<file path="src/rtl/gpio_bank.sv">
// gpio_bank: parametrised GPIO bank with per-pin direction,
// input synchroniser and edge-detect interrupts (W1C pending).
module gpio_bank #(
  parameter int unsigned      WIDTH       = 8,
  parameter int unsigned      SYNC_STAGES = 2,
  parameter int unsigned      EDGE_MODE   = 0,
  parameter logic [WIDTH-1:0] RST_OUT     = '0
) (
  input  logic             clk,
  input  logic             rst,
  input  logic             wen,
  input  logic [3:0]       waddr,
  input  logic [31:0]      wdata,
  input  logic             ren,
  input  logic [3:0]       raddr,
  output logic [31:0]      rdata,
  input  logic [WIDTH-1:0] phyin,
  output logic [WIDTH-1:0] phyout,
  output logic [WIDTH-1:0] phyoe,
  output logic             irq
);

  localparam logic [2:0] ARM_MAX = 3'(SYNC_STAGES + 1);

  logic [SYNC_STAGES-1:0][WIDTH-1:0] sync_q;
  logic [WIDTH-1:0] prev_q;
  logic [WIDTH-1:0] sync;
  logic [WIDTH-1:0] edge_w;

  logic [WIDTH-1:0] out_q, out_d;
  logic [WIDTH-1:0] dir_q, dir_d;
  logic [WIDTH-1:0] ien_q, ien_d;
  logic [WIDTH-1:0] pend_q, pend_d;
  logic [31:0]      rdata_q, rdata_d;
  logic [2:0]       arm_q, arm_d;

  logic [WIDTH-1:0] wval;
  logic [WIDTH-1:0] w1c;
  logic             armed;
  logic             unused_bits;

  assign sync  = sync_q[SYNC_STAGES-1];
  assign wval  = wdata[WIDTH-1:0];
  assign armed = (arm_q == ARM_MAX);

  assign unused_bits = ^{waddr[1:0], raddr[1:0], wdata};

  always_comb begin
    if (EDGE_MODE == 0)
      edge_w = sync & ~prev_q;
    else if (EDGE_MODE == 1)
      edge_w = ~sync & prev_q;
    else
      edge_w = sync ^ prev_q;
  end

  always_comb begin
    out_d = out_q;
    dir_d = dir_q;
    ien_d = ien_q;
    w1c   = '0;
    if (wen) begin
      unique case (waddr[3:2])
        2'd0: out_d = wval;
        2'd1: dir_d = wval;
        2'd2: ien_d = wval;
        2'd3: w1c   = wval;
        default: ;
      endcase
    end
    // an edge in the same cycle as a clear must win
    pend_d = (pend_q & ~w1c) | (armed ? edge_w : '0);
    arm_d  = armed ? arm_q : arm_q + 3'd1;
  end

  always_comb begin
    rdata_d = '0;
    if (ren) begin
      unique case (raddr[3:2])
        2'd0: rdata_d[WIDTH-1:0] = sync;
        2'd1: rdata_d[WIDTH-1:0] = dir_q;
        2'd2: rdata_d[WIDTH-1:0] = ien_q;
        2'd3: rdata_d[WIDTH-1:0] = pend_q;
        default: ;
      endcase
    end
  end

  always_ff @(posedge clk) begin
    if (rst) begin
      sync_q  <= '0;
      prev_q  <= '0;
      out_q   <= RST_OUT;
      dir_q   <= '0;
      ien_q   <= '0;
      pend_q  <= '0;
      rdata_q <= '0;
      arm_q   <= '0;
    end else begin
      sync_q  <= {sync_q[SYNC_STAGES-2:0], phyin};
      prev_q  <= sync;
      out_q   <= out_d;
      dir_q   <= dir_d;
      ien_q   <= ien_d;
      pend_q  <= pend_d;
      rdata_q <= rdata_d;
      arm_q   <= arm_d;
    end
  end

  assign rdata  = rdata_q;
  assign phyout = out_q;
  assign phyoe  = dir_q;
  assign irq    = |(pend_q & ien_q);

endmodule
</file>
<file path="config.mk">
export PLATFORM = ihp-sg13g2
export DESIGN_NAME = gpio_bank
export DESIGN_NICKNAME = d
export VERILOG_FILES = /design/src/rtl/gpio_bank.sv
export SDC_FILE = /design/constraint.sdc
export NUM_CORES = 1
export LEC_CHECK = 0
export BUFFER_PORTS_ARGS = -buffer_cell sg13g2_buf_4
export CAP_MARGIN = 40
export CORE_MARGIN = 22
export CORE_UTILIZATION = 55
export CTS_CLUSTER_DIAMETER = 30
export DETAILED_ROUTE_END_ITERATION = 6
export PLACE_DENSITY_LB_ADDON = 0.3
export SLEW_MARGIN = 10
export SYNTH_ARGS = -nofsm -noshare
export SYNTH_HDL_FRONTEND = slang
export SYNTH_SLANG_ARGS = --single-unit
export TNS_END_PERCENT = 5
</file>
<file path="constraint.sdc">
create_clock -name clk -period 2.2 [get_ports clk]
set_clock_uncertainty 0.1 [all_clocks]
set_input_delay 0.11 -clock clk [delete_from_list [all_inputs] [get_ports clk]]
set_output_delay 0.11 -clock clk [all_outputs]
set_load 0.1 [all_outputs]
</file>
==> out/qor.txt, run 1 <==
Post-CTS Setup Bufs: 0
top cell type's share of synthesized area: 58.7%
CTS tree: built
RSZ-0062 raised after global routing: no
Clock Tree Buf Depth: 2
most area-hungry cell type in the Yosys netlist: dfrbpq_1
top cells by area, synth: dfrbpq_1 (59%), mux2_1 (10%), nor2b_1 (10%)
commonest cells in the netlist: dfrbpq_1 (67), nor2b_1 (64), mux2_1 (32)
hold worst-path end: rdata[1]$_SDFF_PP0_
VDD IR-drop max: 4.14 mV
n_taps: 0
worst setup margin: 0.718 ns
CP startpoint kind: input port
Reg2Reg Launch Point: arm_q[2]$_SDFFE_PP0N_
Synth Instances: 283
Least-Margin Pin Slew: 0.466 ns
ys flop type: dfrbpq_1
area taken by multi-input logic gates: 0.00193 mm^2
R2R setup slack: 1.14 ns
Nets: 485
crit end category: flop
dpl ws: 0.840 ns
Worst Path Buf+Inv: 4
mapped cell area: 0.00559 mm^2
vias per inst: 4.75
hold_sp: raddr[2]
root buf cell: buf_4
diode count: 0
Area Overhead vs Synth: 33.6%
DIE WIDTH: 145 um
synthesized flop and latch total: 67
Setup TNS: 0 ns
critical path arrival: 1.60 ns
final worst-path cycle share: 67.4%
DRT Pass-1 Iters: 4
crit-path max cell delay: 0.38 ns
max-fanout violation count: 1
Power Density: 388 mW/mm^2
largest net degree at the start of global routing: 17
Leak Pwr: 202 nW
synth unique cells: 23
DR iter-0 viols: 138
sequential-to-total area share from yosys stat: 58.7%
DIE AREA: 0.0210 mm^2
port bufs: 48
H-tree Lvls: 4
violated checks: fanout limit
number of global-route vias before repair: 2357
Initial Util: 56.7%
Hold Path Class: input port to flop
hold path depth: 3
DR DRC count: 0
final wirelength: 10100 um
Setup CP Type: input port to flop
IO Count: 101
Worst-Skew Late Latency: 0.33 ns
count leader, synth: dfrbpq_1
average wire per standard cell: 22.7 um
max_cap viols: 0
CP cell instances: dlygate4sd3_1 -> buf_4 -> buf_1 -> nand3b_1 -> nand2b_1 -> o21ai_1 -> dlygate4sd3_1
Cell Count, Final, Fillers Out: 444
half-perimeter wire length after placement: 7840 um
cell total after placement: 393
via count: 2107
Worst slew margin: 81.4%
core area: 0.00986 mm^2
final setup vio count: 0
Critical Path Slowest Stage Cell: dlygate4sd3_1
GR Overflow Total: 0
CP required: 2.32 ns
Avg Inst Size Synth: 19.8 um^2
Std-Cell Rows: 26
first-pass GRT wire length: 15800 um
fin. max-slew vios: 0
Clock Sinks: 67
share of cells above drive strength 1: 15.5%
GRT Total Usage: 6.87%
hold violation count in the final report: 0
synth warn: 1
FF-to-FF End: pend_q[6]$_SDFF_PP0_
RD Place Congestion: 0.566
CP Max Fanout: 8
total CTS buffers: 17
Fill cells: 424
Antenna Violating Nets Remaining: 0
Worst R2R Path Depth: 3
Reg area: 0.00328 mm^2
total power: 2.90 mW
CP Depth: 7
fin crit period: 1.48 ns
Die Ht: 145 um
Top Family by Delay on Critical Path: buffers and inverters
outcome: complete, but fails checks
CTS clk-pin slew, worst paths: 0.03 ns
initial antenna violation count: 0
critical path's most frequent cell: dlygate4sd3_1
fmax: 675 MHz
## layout by cell type (no fill, tap or decap)
cell type      instances
buf_1                 13
a22oi_1                4
tiehi                 67
tielo                 24
nand2_2                1
o21ai_1               16
nor2b_2                2
dfrbpq_1              67
nand3b_1               2
nand3_1                1
dlygate4sd3_1         21
mux2_1                32
nor2_1                 2
nor2b_1               64
nand2b_2               1
inv_1                 13
nand4_1                1
buf_8                 16
nand2b_1              27
and3_1                 2
a21oi_1               10
a21o_1                 8
buf_4                 49
nor3_1                 1
## worst max-delay path by stage
stage | from | to | slack, ns
after CTS | rst | rdata[2]$_SDFF_PP0_ | 0.72
after detailed placement | rst | phyoe[1]$_SDFFE_PP0P_ | 0.84
after floorplan | pend_q[3]$_SDFF_PP0_ | irq | 0.86
final | rst | rdata[2]$_SDFF_PP0_ | 0.72
after global placement | rst | ien_q[6]$_SDFFE_PP0P_ | 0.89
after global routing | rst | rdata[2]$_SDFF_PP0_ | 0.67
## state kept, by name, summed over array words and instances, names as in the netlist
signal and cells:
phyout 8, prev_q 8, arm_q 3, pend_q 8, sync 8, phyoe 8
ien_q 8, rdata 8, sync_q 8
## where the power goes
part / switching [mW] / internal (mW) / total [mW]
registers: 0.0148 / 1.69 / 1.71
logic: 0.185 / 0.0992 / 0.284
clock network: 0.346 / 0.565 / 0.911
total: 0.546 / 2.36 / 2.90
## area by class of cell
class	count	share of cell area (%)
clock buffers	17	5.25
clock inverters	13	0.947
multi-input cells	174	25.9
flip-flops and latches	67	43.9
tie cells	91	8.84
repair buffers	82	15.2
## stage by stage
step / util (%) / hold WS (ns) / cell area [um^2]
4_1_cts: 75.8 / 0.0152 / 7470
2_1_floorplan: - / 0.100 / 6240
5_1_grt: 75.8 / 0.0121 / 7470
6_report: 75.8 / 0.0244 / 7470
3_5_place_dp: 67.6 / 0.149 / 6670
3_3_place_gp: 67.6 / 0.147 / 6670
## timing repair
item                                   4_1_cts  5_1_grt
gates resized for setup                      0        0
endpoints found under the hold margin       42        0
hold buffers                                21        0
## routing by layer
layer | wire length, um | GRT usage [%] | share of wire, %
Metal5 | 0 | 0 | 0
Metal4 | 151 | 0.131 | 1.5
Metal3 | 4330 | 10.7 | 43
Metal2 | 5600 | 17.5 | 56
## kinds of logic (layout without fill, tap and decap cells)
| group | count (synthesis) | in the layout | synth area share (%) |
|---|---|---|---|
| and+or+nand+nor | 104 | 104 | 17.4 |
| AOI/OAI and AO/OA | 38 | 38 | 6.81 |
| muxes | 32 | 32 | 10.4 |
| other | 2 | 91 | 0.260 |
| buffers and inverters | 40 | 112 | 6.49 |
| DFF | 67 | 67 | 58.7 |
## worst register-to-register path: stages, from the launching register on
cell	delay, ns
dfrbpq_1	0.20
nor2_1	0.07
nand3_1	0.37
o21ai_1	0.19
Power figures use the tool's default switching activity.
==> run 2, diff against run 1 <==
Settings changed: CORE_UTILIZATION 55 to 52.
Clock period 2.2 ns to 1.5 ns, I/O delays scaled along.
==> run 2 against run 1 <==
Effect of this change:
- the flow still finishes with violations (fanout limit)
- global-route usage is 0.47 points lower
- core utilization is 4.0 points lower
- final cell count is 1.6% higher
- wire length is 3.6% lower
- critical endpoint is now rdata[5]$_SDFF_PP0_
- setup slack worse by 0.51 ns
- count of clock-buffer cells in the layout stayed put
==> out/qor.txt, run 2 (synthesis gave the netlist of run 1 again) <==
Std-Cell Rows: 27
RD Place Congestion: 0.541
commonest non-fill, non-tap cells in the layout: dfrbpq_1 (67), tiehi (67), nor2b_1 (64)
fin crit period: 1.30 ns
share of cells above drive strength 1: 15.5%
Area Overhead vs Synth: 35.2%
Hold Path Class: input port to flop
RSZ-0062 raised after global routing: no
Setup crit end: rdata[5]$_SDFF_PP0_
Worst R2R Path Depth: 4
n_taps: 0
Fill cells: 469
DIE AREA: 0.0218 mm^2
R2R setup slack: 0.46 ns
diode count: 0
number of global-route vias before repair: 2232
CTS clk-pin slew, worst paths: 0.03 ns
first-pass GRT wire length: 14800 um
area taken by multi-input logic gates: 0.00193 mm^2
final wirelength: 9710 um
hold violation count in the final report: 0
final worst-path cycle share: 86.4%
DIE WIDTH: 148 um
Reg2Reg Launch Point: pend_q[2]$_SDFF_PP0_
DRT Pass-1 Iters: 4
final setup vio count: 0
Setup TNS: 0 ns
FF-to-FF End: pend_q[2]$_SDFF_PP0_
Initial Util: 53.1%
GR Overflow Total: 0
CP startpoint kind: input port
DR DRC count: 0
Power Density: 561 mW/mm^2
Hold Buf Count CTS: 25
via count: 2101
crit end category: flop
H-tree Lvls: 4
Fin Hold WS: 0.0394 ns
fmax: 771 MHz
initial antenna violation count: 0
largest net degree at the start of global routing: 17
core area: 0.0105 mm^2
port bufs: 48
Least-Margin Pin Slew: 0.372 ns
Post-CTS Setup Bufs: 0
Setup CP Type: input port to flop
VDD IR-drop max: 10.5 mV
max_cap viols: 0
root buf cell: buf_4
max-fanout violation count: 1
fin. max-slew vios: 0
CTS resizes: 0
half-perimeter wire length after placement: 7560 um
CTS tree: built
average wire per standard cell: 21.5 um
Worst slew margin: 85.1%
critical path arrival: 1.39 ns
Nets: 492
CP required: 1.60 ns
vias per inst: 4.66
CP Launch Point: rst
Clock Tree Buf Depth: 2
Die Ht: 148 um
Worst-Skew Late Latency: 0.34 ns
IO Count: 101
outcome: complete, but fails checks
Clock Sinks: 67
Leak Pwr: 242 nW
Antenna Violating Nets Remaining: 0
violated checks: fanout limit
GRT Total Usage: 6.39%
total CTS buffers: 17
CP Max Fanout: 8
DR iter-0 viols: 118
Reg area: 0.00328 mm^2
[run 2: changes by cell type in the layout (fill, tap and decap cells not counted), sizes merged]
cell / previous run / this run
buf: 78 / 81
dlygate4sd3: 21 / 25
[run 2: worst max-delay path: stages]
cell	delay, ns
dlygate4sd3_1	0.36
buf_4	0.09
buf_2	0.12
nor2b_2	0.07
nand2b_2	0.07
dlygate4sd3_1	0.49
o21ai_1	0.13
[run 2: metrics by stage]
stage | total power, mW | std cells | worst slack, ns | instance area, um^2 | utilization (%)
3_5_place_dp | 2.91 | 396 | 0.455 | 6690 | 63.5
4_1_cts | 4.27 | 451 | 0.192 | 7560 | 71.8
5_1_grt | 4.37 | 451 | 0.151 | 7560 | 71.8
2_1_floorplan | 2.84 | 372 | 0.199 | 6240 | -
3_3_place_gp | 2.90 | 396 | 0.467 | 6690 | 63.5
6_report | 4.24 | 451 | 0.203 | 7560 | 71.8
[run 2: area by class of cell]
class / instances / share of cell area (%)
clock buffers: 17 / 5.18
clock inverters: 13 / 0.936
multi-input cells: 174 / 25.6
flip-flops and latches: 67 / 43.4
tie cells: 91 / 8.74
repair buffers: 89 / 16.2
[run 2: worst min-delay path by stage]
| stage | slack [ns] | start | endpoint | cells past startpoint |
|---|---|---|---|---|
| 3_3_place_gp | 0.13 | phyin[4] | sync_q[4]$_SDFF_PP0_ | 2 |
| 2_1_floorplan | 0.07 | phyin[0] | sync_q[0]$_SDFF_PP0_ | 1 |
| 5_1_grt | 0.04 | waddr[2] | ien_q[4]$_SDFFE_PP0P_ | 4 |
| 3_5_place_dp | 0.13 | phyin[3] | sync_q[3]$_SDFF_PP0_ | 2 |
| 6_report | 0.04 | waddr[2] | ien_q[3]$_SDFFE_PP0P_ | 4 |
| 4_1_cts | 0.04 | waddr[2] | ien_q[7]$_SDFFE_PP0P_ | 4 |
[run 2: power breakdown]
| part | internal [mW] | switching (mW) | total (mW) |
|---|---|---|---|
| registers | 2.48 | 0.0214 | 2.50 |
| clock network | 0.829 | 0.489 | 1.32 |
| logic | 0.152 | 0.271 | 0.423 |
| total | 3.46 | 0.782 | 4.24 |
[run 2: per-layer routing]
metal,wire length (um),vias up,part of all wire [%],track usage (%)
Metal1,-,1201,-,-
Metal2,5680,863,58,17.6
Metal3,3840,37,40,9.05
Metal4,192,0,2.0,0
Metal5,0,-,0,0
==> run 3, diff against run 2 <==
Settings changed: CORE_UTILIZATION 52 to 35.
==> run 3 against run 2 <==
Effect of this change:
- sequential power about the same
- final cell count down 0.44%
- core utilization down 24 points
- the run still ends with fanout limit unresolved
- first-iteration DRC count down 40%
==> out/qor.txt, run 3 (synthesis gave the netlist of run 1 again) <==
Power Density: 566 mW/mm^2
final worst-path cycle share: 84.9%
R2R setup slack: 0.49 ns
fmax: 785 MHz
Cell Count, Final, Fillers Out: 449
share of cells above drive strength 1: 15.4%
total CTS buffers: 17
critical path arrival: 1.39 ns
total length of routed Metal3 wires: 4240 um
CP startpoint kind: input port
diode count: 0
Combinational Power Share: 9.8%
DR WL Metal4: 12 um
IO Count: 101
VDD IR-drop max: 5.60 mV
Std-Cell Rows: 33
hold path depth: 4
Setup CP Type: input port to flop
WL Metal2: 4920 um
sw frac: 18.6%
final setup vio count: 0
fin. max-slew vios: 0
n_taps: 0
area taken by multi-input logic gates: 0.00193 mm^2
CP required: 1.61 ns
port bufs: 48
first-pass GRT wire length: 14400 um
RD Place Congestion: 0.543
max-fanout violation count: 1
hold violation count in the final report: 0
Clock Sinks: 67
crit end category: flop
GR Overflow Total: 0
commonest non-fill, non-tap cells in the layout: dfrbpq_1 (67), tiehi (67), nor2b_1 (64)
number of global-route vias before repair: 2192
final wirelength: 9170 um
CP Launch Point: rst
core area: 0.0157 mm^2
Reg area: 0.00328 mm^2
Nets: 490
Post-CTS Setup Bufs: 0
register share of total power: 58.8%
initial antenna violation count: 0
Util after Layout: 47.7%
fin crit period: 1.27 ns
CTS tree: built
half-perimeter wire length after placement: 7330 um
root buf cell: buf_4
vias per inst: 4.43
Reg2Reg Launch Point: sync[6]$_SDFF_PP0_
outcome: complete, but fails checks
largest net degree at the start of global routing: 17
internal power: 3.46 mW
Worst slew margin: 86.3%
Initial Util: 35.5%
violated checks: fanout limit
clock share of power: 31.4%
hold_sp: ren
max_cap viols: 0
average wire per standard cell: 20.4 um
Leak Pwr: 559 nW
Antenna Violating Nets Remaining: 0
Hold Path Class: input port to flop
DIE WIDTH: 170 um
RSZ-0062 raised after global routing: no
DIE AREA: 0.0290 mm^2
DR iter-0 viols: 71
Worst-Skew Late Latency: 0.33 ns
CTS clk-pin slew, worst paths: 0.03 ns
FF-to-FF End: rdata[6]$_SDFF_PP0_
Psw: 792 uW
H-tree Lvls: 4
Fill cells: 935
Setup TNS: 0 ns
Least-Margin Pin Slew: 0.344 ns
DR DRC count: 0
Worst R2R Path Depth: 4
via count: 1991
GRT Total Usage: 4.60%
Die Ht: 170 um
CTS resizes: 0
cell total after placement: 397
DRT Pass-1 Iters: 4
Clock Tree Buf Depth: 2
Hold Buf Count CTS: 22
CP Max Fanout: 8
hold worst-path end: rdata[7]$_SDFF_PP0_
Area Overhead vs Synth: 34.4%
run 3: changes by cell type in the layout (fill, tap and decap cells not counted), sizes merged:
cell	before	now
buf	81	82
dlygate4sd3	25	22
run 3: metal layers:
| metal | vias to the layer above | global-route usage, % | part of all wire (%) |
|---|---|---|---|
| Metal1 | 1196 | - | - |
| Metal2 | 790 | 11.2 | 54 |
| Metal3 | 5 | 7.64 | 46 |
| Metal4 | 0 | 0 | 0.13 |
| Metal5 | - | 0 | 0 |
run 3: layout make-up:
type | count | area share (%)
clock inverters | 13 | 0.941
clock buffers | 17 | 5.21
tie cells | 91 | 8.79
flip-flops and latches | 67 | 43.7
multi-input cells | 174 | 25.7
repair buffers | 87 | 15.7
run 3: critical path: stages:
cell and delay (ns):
dlygate4sd3_1 0.36, buf_4 0.10, nand3b_1 0.29, nand2b_1 0.15, o21ai_1 0.04, dlygate4sd3_1 0.37
run 3: worst max-delay path by stage:
stage               slack [ns]  cells after the start                     end
floorplan                 0.20                      2                     irq
global placement          0.44                      6  phyout[4]$_SDFFE_PP0P_
detailed placement        0.45                      6  phyout[4]$_SDFFE_PP0P_
CTS                       0.22                      6     rdata[6]$_SDFF_PP0_
global route              0.17                      6     rdata[6]$_SDFF_PP0_
finish                    0.23                      6     rdata[6]$_SDFF_PP0_
run 3: stage by stage:
step	power (mW)	worst slack, ns	area, um^2	hold slack, ns
finish	4.25	0.227	7520	0.0162
global route	4.39	0.167	7520	0.0212
CTS	4.28	0.217	7520	0.0106
detailed placement	2.90	0.445	6700	0.129
global placement	2.90	0.441	6700	0.129
floorplan	2.84	0.199	6240	0.0651
run 3: power by group through the flow:
stage / clock network (mW) / logic, mW / registers [mW]
CTS: 1.37 / 0.415 / 2.50
floorplan: 0 / 0.266 / 2.57
finish: 1.33 / 0.418 / 2.50
global route: 1.44 / 0.444 / 2.50
detailed placement: 0 / 0.379 / 2.53
global placement: 0 / 0.377 / 2.52
